<file path="config.mk">
export PLATFORM = ihp-sg13g2
export DESIGN_NAME = cla_addsub_pipe
export DESIGN_NICKNAME = d
export VERILOG_FILES = /design/src/rtl/cla_addsub_pipe.sv
export SDC_FILE = /design/constraint.sdc
export NUM_CORES = 1
export LEC_CHECK = 0
export ABC_CLOCK_PERIOD_IN_PS = 1500
export CAP_MARGIN = 15
export CORE_MARGIN = 20
export CORE_UTILIZATION = 43
export CTS_BUF_LIST = sg13g2_buf_16
export DETAILED_ROUTE_END_ITERATION = 10
export DONT_BUFFER_PORTS = 1
export PLACE_DENSITY = 0.6
export SETUP_SLACK_MARGIN = 0.4
export SLEW_MARGIN = 30
export SYNTH_ARGS = -nofsm -noshare
export SYNTH_HDL_FRONTEND = slang
export SYNTH_SLANG_ARGS = --single-unit
</file>
<file path="constraint.sdc">
create_clock -name clk -period 1.5 [get_ports clk]
set_input_delay 0.3 -clock clk [delete_from_list [all_inputs] [get_ports clk]]
set_output_delay 0.3 -clock clk [all_outputs]
set_load 0.05 [all_outputs]
</file>
<file path="src/rtl/cla_addsub_pipe.sv">
`timescale 1ns/1ps
`default_nettype none
// +--------------------------------------------------------------------------+
// | cla_addsub_pipe                                                          |
// | Pipelined 4-bit-group carry-lookahead adder/subtractor with flags.       |
// | Rev 1.0                                                                  |
// +--------------------------------------------------------------------------+
module cla_addsub_pipe #(
    parameter int WIDTH = 16
) (
    input  logic             clk,
    input  logic             rst,
    input  logic             in_valid,
    output logic             in_ready,
    input  logic [WIDTH-1:0] a,
    input  logic [WIDTH-1:0] b,
    input  logic             cin,
    input  logic             sub,
    input  logic             sat,
    output logic             out_valid,
    input  logic             out_ready,
    output logic [WIDTH-1:0] sum,
    output logic             cout,
    output logic             overflow,
    output logic             zero
);
    localparam int NGRP = WIDTH / 4;

    generate
        if ((WIDTH % 4) != 0 || WIDTH < 4) begin : g_width_check
            $error("cla_addsub_pipe: WIDTH must be a positive multiple of 4");
        end
    endgenerate

    // Result packing: [5] group carry-out, [4] carry into group MSB, [3:0] sum.
    function automatic logic [5:0] cla4(input logic [3:0] x, input logic [3:0] y,
                                        input logic ci);
        logic [3:0] p;
        logic [3:0] g;
        logic [4:0] c;
        p    = x | y;
        g    = x & y;
        c[0] = ci;
        c[1] = g[0] | (p[0] & ci);
        c[2] = g[1] | (p[1] & g[0]) | (p[1] & p[0] & ci);
        c[3] = g[2] | (p[2] & g[1]) | (p[2] & p[1] & g[0]) | (p[2] & p[1] & p[0] & ci);
        c[4] = g[3] | (p[3] & g[2]) | (p[3] & p[2] & g[1]) | (p[3] & p[2] & p[1] & g[0])
             | (p[3] & p[2] & p[1] & p[0] & ci);
        return {c[4], c[3], x ^ y ^ c[3:0]};
    endfunction

    logic             r_vld_q [NGRP];
    logic [WIDTH-1:0] r_a_q   [NGRP];
    logic [WIDTH-1:0] r_b_q   [NGRP];
    logic [WIDTH-1:0] r_s_q   [NGRP];
    logic             r_c_q   [NGRP];
    logic             r_sat_q [NGRP];
    logic             r_ovf_q;
    logic             r_zero_q;

    logic             w_vld_in [NGRP];
    logic [WIDTH-1:0] w_a_in   [NGRP];
    logic [WIDTH-1:0] w_b_in   [NGRP];
    logic [WIDTH-1:0] w_s_in   [NGRP];
    logic             w_c_in   [NGRP];
    logic             w_sat_in [NGRP];
    logic [5:0]       w_grp    [NGRP];

    logic             w_vld_d [NGRP];
    logic [WIDTH-1:0] w_a_d   [NGRP];
    logic [WIDTH-1:0] w_b_d   [NGRP];
    logic [WIDTH-1:0] w_s_d   [NGRP];
    logic             w_c_d   [NGRP];
    logic             w_sat_d [NGRP];
    logic             w_ovf_d;
    logic             w_zero_d;
    logic             w_stall;

    assign w_stall  = r_vld_q[NGRP-1] & ~out_ready;
    assign in_ready = ~w_stall & rst;

    // Stage inputs: stage 0 takes the prepared operands, later stages the skew registers.
    always_comb begin
        w_vld_in[0] = in_valid & in_ready;
        w_a_in[0]   = a;
        w_b_in[0]   = sub ? ~b : b;
        w_c_in[0]   = sub ? ~cin : cin;
        w_sat_in[0] = sat;
        w_s_in[0]   = '0;
        for (int k = 1; k < NGRP; k++) begin
            w_vld_in[k] = r_vld_q[k-1];
            w_a_in[k]   = r_a_q[k-1];
            w_b_in[k]   = r_b_q[k-1];
            w_c_in[k]   = r_c_q[k-1];
            w_sat_in[k] = r_sat_q[k-1];
            w_s_in[k]   = r_s_q[k-1];
        end
    end

    always_comb begin
        w_ovf_d  = 1'b0;
        w_zero_d = 1'b0;
        for (int k = 0; k < NGRP; k++) begin
            w_grp[k]   = cla4(w_a_in[k][4*k +: 4], w_b_in[k][4*k +: 4], w_c_in[k]);
            w_vld_d[k] = w_vld_in[k];
            w_a_d[k]   = w_a_in[k];
            w_b_d[k]   = w_b_in[k];
            w_sat_d[k] = w_sat_in[k];
            w_c_d[k]   = w_grp[k][5];
            w_s_d[k]   = w_s_in[k];
            w_s_d[k][4*k +: 4] = w_grp[k][3:0];
        end
        // Last stage: overflow from MSB carries, clamp toward the sign of a.
        w_ovf_d = w_grp[NGRP-1][5] ^ w_grp[NGRP-1][4];
        if (w_sat_in[NGRP-1] && w_ovf_d) begin
            w_s_d[NGRP-1] = {w_a_in[NGRP-1][WIDTH-1], {(WIDTH-1){~w_a_in[NGRP-1][WIDTH-1]}}};
        end
        w_zero_d = (w_s_d[NGRP-1] == '0);
    end

    always_ff @(posedge clk) begin
        if (!rst) begin
            for (int k = 0; k < NGRP; k++) begin
                r_vld_q[k] <= 1'b0;
                r_a_q[k]   <= '0;
                r_b_q[k]   <= '0;
                r_s_q[k]   <= '0;
                r_c_q[k]   <= 1'b0;
                r_sat_q[k] <= 1'b0;
            end
            r_ovf_q  <= 1'b0;
            r_zero_q <= 1'b0;
        end else if (!w_stall) begin
            for (int k = 0; k < NGRP; k++) begin
                r_vld_q[k] <= w_vld_d[k];
                r_a_q[k]   <= w_a_d[k];
                r_b_q[k]   <= w_b_d[k];
                r_s_q[k]   <= w_s_d[k];
                r_c_q[k]   <= w_c_d[k];
                r_sat_q[k] <= w_sat_d[k];
            end
            r_ovf_q  <= w_ovf_d;
            r_zero_q <= w_zero_d;
        end
    end

    assign out_valid = r_vld_q[NGRP-1];
    assign sum       = r_s_q[NGRP-1];
    assign cout      = r_c_q[NGRP-1];
    assign overflow  = r_ovf_q;
    assign zero      = r_zero_q;

endmodule
`default_nettype wire

</file>
# == Word-level counts from Yosys, hierarchy flattened ==
# Memories as Yosys holds them, arrays and structs flattened.
# Cells that the tools add are included.
# word_totals
ff_bits,2
ram_bits,204
in_bits,39
output_inout_bits,21
elab_cells,194
mem_count,6
# op_classes
mux,31
n_bitwise,153
n_reduce_logical,2
# memory_table
memory,depth,word_bits,rd,rd_clocked_by_memory_dff,write_ports,line_no,rtl
r_a_q,4,16,3,0,4,53,logic [WIDTH-1:0] r_a_q [NGRP];
r_b_q,4,16,3,0,4,54,logic [WIDTH-1:0] r_b_q [NGRP];
r_s_q,4,16,4,0,4,55,logic [WIDTH-1:0] r_s_q [NGRP];
r_c_q,4,1,4,0,4,56,logic r_c_q [NGRP];
r_sat_q,4,1,3,0,4,57,logic r_sat_q [NGRP];
r_vld_q,4,1,4,0,4,52,logic r_vld_q [NGRP];
# ops
operator,n
2-to-1 mux 16 bit,14
bitwise AND 1 bit,67
OR 1 bit,64
bitwise XOR 4 bit,8
2-to-1 mux 1 bit,17
bitwise AND 4 bit,4
zero test 16 bit,1
inverter 16 bit,1
OR 4 bit,4
inverter 1 bit,4
logical AND 1 bit,1
bitwise XOR 1 bit,1

# == Longest topological paths before layout ==
# Gate-level depths: netlist of the first run.
# An unclocked memory read counts as a cell.
# logic_depth
word_depth,11
ltp_mapped,10
mapped_depth_nobuf,7

# == Worst setup path after synthesis of the first run ==
# OpenSTA, ideal clock, no wires.
# synth_timing
path_kind,flip-flop to output port
start,memory r_vld_q[3]
end,output in_ready
arrival_time_ns,1.050
t_required_ns,1.200
slack_ns,0.150
stages_incl_launch_ff,7
path_buffers,3
cell_sequence,dfrbpq_1 -> nor2b_1 -> nand2b_1 -> buf_1 -> inv_4 -> buf_2 -> buf_1
# synth_lines
item,line_no,rtl
from (decl),52,
to (decl),14,"output logic in_ready,"

==> results.json, run 1 <==
{
  "synth.top_cells.by_count": "101 x dfrbpq_1, 94 x inv_1, 77 x a22oi_1",
  "ys_top_cells_by_area": "dfrbpq_1 57%, a22oi_1 9.6%, inv_1 5.9%",
  "fp-row-count": 36,
  "ys_warn_count": 1,
  "drive_gt1_frac": 0.125,
  "start_kind": "flop",
  "cts_root_buf": "buf_16",
  "pin_count": 60,
  "place_ws_ns": 0.127,
  "avgSynthCellArea_um2": 17.2,
  "post-route-period-util": 0.871,
  "synth-seq-area-share": 0.567,
  "area_growth_pct": 24.6,
  "switching_share": 0.163,
  "place.gp.congestion": 0.509,
  "die_w_um": 182,
  "power_switching_uw": 1100,
  "violations": "fanout limit",
  "synth_cell_types": 31,
  "hpwl_mm": 11.1,
  "drv_fanout": 1,
  "min_period_ns": 1.31,
  "tritoncts": "built",
  "power.total_uw": 6770,
  "layout.nets": 706,
  "antenna_cells": 0,
  "yosysMostFrequentCell": "dfrbpq_1",
  "setup_viol": 0,
  "finalClockSkew_ns": 0.00588,
  "ys_ff_latch": 101,
  "pwr-share-clk": 0.364,
  "portBuffers": 0,
  "hold_viol": 0,
  "netlist_area_mm2": 0.00873,
  "initial_utilization": 0.451,
  "dr_total_vias": 3629,
  "power.density_mw_per_mm2": 622,
  "via_per_inst": 5.34,
  "maxSlewHeadroom": 0.893,
  "synth_cells": 508,
  "max_slew.worst_pin.slew_ns": 0.268,
  "grt.total_usage": 0.0622,
  "grt_pass1_vias": 3760,
  "seq_power_share": 0.584,
  "routedWlPerCell_um": 21.8,
  "dp.cells": 614,
  "rsz0062_at_grt": "true",
  "grt_overflow_total": 0,
  "cp_max_fo": 8,
  "hold_class": "input pin to flop",
  "synth_flop_cell": "dfrbpq_1",
  "cp.arrival_ns": 1.39,
  "totalNegativeSetupSlack_ns": 0,
  "clock-sinks": 101,
  "die-area_mm2": 0.0333,
  "antenna_left": 0,
  "grt_max_degree": 18,
  "maxCapViolCount": 0,
  "route.detailed.drc": 0,
  "status": "complete, but fails checks",
  "cts_made_buffers": 17,
  "combPwrFrac": 0.051,
  "totalWireLength_mm": 14.8,
  "drtIter0Drc": 161,
  "die_h_um": 182,
  "cts.path.max_buffers": 2,
  "p_leak_uw": 0.589,
  "required_ns": 1.59,
  "fin_cells": 679,
  "grt_pass1_wl_mm": 23.9,
  "setup_slack_ns": 0.194,
  "max_clock_freq_mhz": 766,
  "tap_cells": 0,
  "ctsHoldBuffers": 0,
  "core-area_mm2": 0.0193,
  "antenna_found_initial": 0,
  "peakVddDrop_uv": 5850,
  "finalMaxSlewViolations": 0,
  "yosysTopAreaCell": "dfrbpq_1",
  "htree_levels": 4,
  "cts.clk_slew.worst_paths_ns": 0.03,
  "whs_ns": 0.175,
  "path_class": "flop to flop",
  "cp-end-kind": "flop",
  "dr.pass1.iters": 6,
  "internal_power_uw": 5670,
  "synth_top_area_frac": 0.567,
  "clk_latency_ns": 0.22
}
## layout make-up
cell class | instances | area, um^2
tie | 101 | 733
fill | 1065 | 8460
sequential | 101 | 4960
inverter | 95 | 523
clock buffer | 17 | 771
timing repair buffer | 73 | 787
multi-input combinational | 278 | 3030
clock inverter | 14 | 76.2
## what timing repair did
| item | in CTS | in global routing |
|---|---|---|
| resized for setup | 26 | 26 |
| pin swaps | 6 | 13 |
| setup buffers | 25 | 9 |
| setup endpoints to repair | 46 | 87 |
## metrics by stage
stage          instance area, um^2   util
5_1_grt                      10900  0.563
2_1_floorplan                 9600      -
4_1_cts                      10700  0.554
3_5_place_dp                  9530  0.493
6_report                     10900  0.563
3_3_place_gp                  9530  0.493
## routing by layer
| metal | up-vias | wire length (um) | share of wire | global-route usage |
|---|---|---|---|---|
| Metal1 | 2032 | - | - | - |
| Metal2 | 1551 | 7860 | 0.53 | 0.152 |
| Metal3 | 46 | 6690 | 0.45 | 0.102 |
| Metal4 | 0 | 276 | 0.019 | 0 |
| Metal5 | - | 0 | 0 | 0 |
## power groups by stage
| stage | Sequential (uW) | Combinational, uW | Clock (uW) |
|---|---|---|---|
| after global placement | 3990 | 299 | 0 |
| after detailed placement | 3990 | 305 | 0 |
| after global routing | 3970 | 393 | 2610 |
| final | 3960 | 346 | 2470 |
| after floorplan | 3950 | 276 | 0 |
| after CTS | 3960 | 330 | 2530 |
## final timing paths
path | startpoint | end | slack [ns] | cells past startpoint
setup / recovery | r_c_q[2] | r_s_q[3][6] | 0.19 | 7
hold / removal | rst | r_vld_q[3] | 0.17 | 2
setup reg to reg | r_c_q[2] | r_s_q[3][6] | 0.19 | 7
hold reg to reg | r_s_q[0][2] | r_s_q[0][2] | 0.28 | 2
## registers in the layout (all words and copies together) (netlist names)
register,cells
r_vld_q,4
r_a_q,24
overflow,1
r_c_q,4
r_s_q,40
r_sat_q,3
zero,1
r_b_q,24
## cell families after synthesis
| group | share of synthesized area |
|---|---|
| and+or+nand+nor | 0.0753 |
| muxes | 0.00437 |
| buffers and inverters | 0.0980 |
| AOI/OAI and AO/OA | 0.186 |
| xor gates and xnor gates | 0.0682 |
| DFF | 0.567 |
| other | 0.000832 |
## worst max-delay path, stage by stage, from the launching register on
cell      delay (ns)
dfrbpq_2        0.20
o21ai_1         0.12
a21o_2          0.18
a22oi_1         0.16
and4_2          0.30
buf_8           0.12
a21oi_1         0.04
o21ai_1         0.06
## cell usage in the layout (no fill, tap or decap), types with 8 or more instances in the layout
cell      instances
a21oi_1          19
a21oi_2          15
a22oi_1          77
and2_1            8
buf_1            39
buf_16           19
buf_2            21
dfrbpq_1         94
inv_1           108
nand2_1          17
nor2_1           11
o21ai_1          41
tiehi           101
xnor2_1          21
xor2_1           20
No activity file was read; power rests on OpenSTA's default activity.
==> inputs of run 2 (changes only) <==
--- a/config.mk
+++ b/config.mk
@@ -8,11 +8,11 @@
 export ABC_CLOCK_PERIOD_IN_PS = 1500
 export CAP_MARGIN = 15
 export CORE_MARGIN = 20
-export CORE_UTILIZATION = 43
+export CORE_UTILIZATION = 55
 export CTS_BUF_LIST = sg13g2_buf_16
 export DETAILED_ROUTE_END_ITERATION = 10
 export DONT_BUFFER_PORTS = 1
-export PLACE_DENSITY = 0.6
+export PLACE_DENSITY = 0.74
 export SETUP_SLACK_MARGIN = 0.4
 export SLEW_MARGIN = 30
 export SYNTH_ARGS = -nofsm -noshare
==> results.json, run 2 (synthesis gave the netlist of run 1 again) <==
{
  "finalClockSkew_ns": 0.00517,
  "crit_family": "buffers and inverters",
  "routedWlPerCell_um": 24.3,
  "cp-end-kind": "flop",
  "mostFrequentLayoutCells": "109 x inv_1, 101 x tiehi, 95 x dfrbpq_1",
  "maxSlewHeadroom": 0.894,
  "cts.clk_slew.worst_paths_ns": 0.03,
  "cp.arrival_ns": 1.38,
  "tritoncts": "built",
  "largest_register_ffs": 40,
  "grt.total_usage": 0.0719,
  "worst_path_max_delay_cell": "dfrbpq_2",
  "dr_total_vias": 3981,
  "setup_viol": 0,
  "antenna_left": 0,
  "clk_latency_ns": 0.21,
  "portBuffers": 0,
  "drive_gt1_frac": 0.152,
  "totalNegativeSetupSlack_ns": 0,
  "violations": "fanout limit",
  "layout.nets": 717,
  "max_slew.worst_pin.slew_ns": 0.267,
  "hold_viol": 0,
  "peakVddDrop_uv": 12300,
  "cp_max_fo": 4,
  "initial_utilization": 0.574,
  "cts_root_buf": "buf_16",
  "drv_fanout": 1,
  "power.total_uw": 6840,
  "p_leak_uw": 0.335,
  "wl_metal2_mm": 9.13,
  "antenna_cells": 0,
  "clock-sinks": 101,
  "rsz0062_at_grt": "true",
  "maxCapViolCount": 0,
  "path_class": "flop to flop",
  "fillers": 550,
  "status": "complete, but fails checks",
  "start_kind": "flop",
  "fp-row-count": 32,
  "pin_count": 60,
  "place_ws_ns": 0.146,
  "post-route-period-util": 0.857,
  "cts.path.max_buffers": 2,
  "grt_overflow_total": 0,
  "via_per_inst": 5.76,
  "fin_cells": 691,
  "dr.pass1.iters": 4,
  "cts_made_buffers": 17,
  "die-area_mm2": 0.0275,
  "min_period_ns": 1.29,
  "wl_metal3_mm": 6.83,
  "reg_top3": "r_s_q x40, r_a_q x24, r_b_q x24",
  "top_register": "r_s_q",
  "max_clock_freq_mhz": 778,
  "area_growth_pct": 34.3,
  "grt_max_degree": 18,
  "totalWireLength_mm": 16.8,
  "finalMaxSlewViolations": 0,
  "core-area_mm2": 0.0152,
  "power.density_mw_per_mm2": 584,
  "tap_cells": 0,
  "antenna_found_initial": 0,
  "required_ns": 1.60,
  "grt_pass1_wl_mm": 23.4,
  "route.detailed.drc": 0,
  "place.gp.congestion": 0.515,
  "path_common_cell": "buf_1",
  "metal4_length_um": 757,
  "htree_levels": 4,
  "die_w_um": 166,
  "die_h_um": 166,
  "grt_pass1_vias": 3746,
  "hold_class": "input pin to flop",
  "layout_commonest_cell": "inv_1",
  "crit_path_max_incr_delay_ns": 0.19,
  "path_buf_inv": 4,
  "dp.cells": 613,
  "hpwl_mm": 10.7,
  "path_cells": "o21ai_1, buf_1, buf_1, buf_1, buf_1, nand2_1, xnor2_1, nand4_1, nor2b_1, a21o_1",
  "drtIter0Drc": 193,
  "setup_slack_ns": 0.214
}
==> run 2: per-stage QoR <==
| stage | hold WS, ns | instance area [um^2] | utilization |
|---|---|---|---|
| 2_1_floorplan | 0.263 | 9600 | - |
| 3_3_place_gp | 0.276 | 9510 | 0.625 |
| 3_5_place_dp | 0.280 | 9510 | 0.625 |
| 4_1_cts | 0.149 | 10800 | 0.713 |
| 5_1_grt | 0.169 | 11700 | 0.770 |
| 6_report | 0.182 | 11700 | 0.770 |
==> run 2: path summary, 6_finish.rpt <==
kind	startpoint	endpoint	slack, ns	cells past startpoint
worst min register to register	r_s_q[1][7]	r_s_q[1][7]	0.29	2
worst max register to register	r_c_q[2]	zero	0.21	10
worst min-delay path	rst	r_vld_q[3]	0.18	2
worst max-delay path	r_c_q[2]	zero	0.21	10
==> run 2: cell type report <==
type | count | area, um^2 | area share
Multi-Input combinational cell | 278 | 3040 | 0.260
Sequential cell | 101 | 4960 | 0.423
Clock inverter | 15 | 81.6 | 0.00697
Clock buffer | 17 | 771 | 0.0658
Tie cell | 101 | 733 | 0.0626
Inverter | 95 | 523 | 0.0446
Timing Repair Buffer | 84 | 1610 | 0.137
==> run 2: per-layer routing <==
layer / up-vias / share of wire / track usage
Metal1: 2041 / - / -
Metal2: 1823 / 0.54 / 0.188
Metal3: 113 / 0.41 / 0.108
Metal4: 4 / 0.045 / 0.000325
Metal5: - / 0.0039 / 0
==> run 2: what timing repair did <==
item | in CTS | in global routing
setup buffers | 29 | 17
pin swaps | 14 | 71
hold buffers | 0 | 0
gates resized for setup | 54 | 69
setup endpoints to repair | 100 | 100
==> run 2: where the power goes <==
part	internal (uW)	switching, uW
clock	1670	813
combinational	195	206
sequential	3840	119
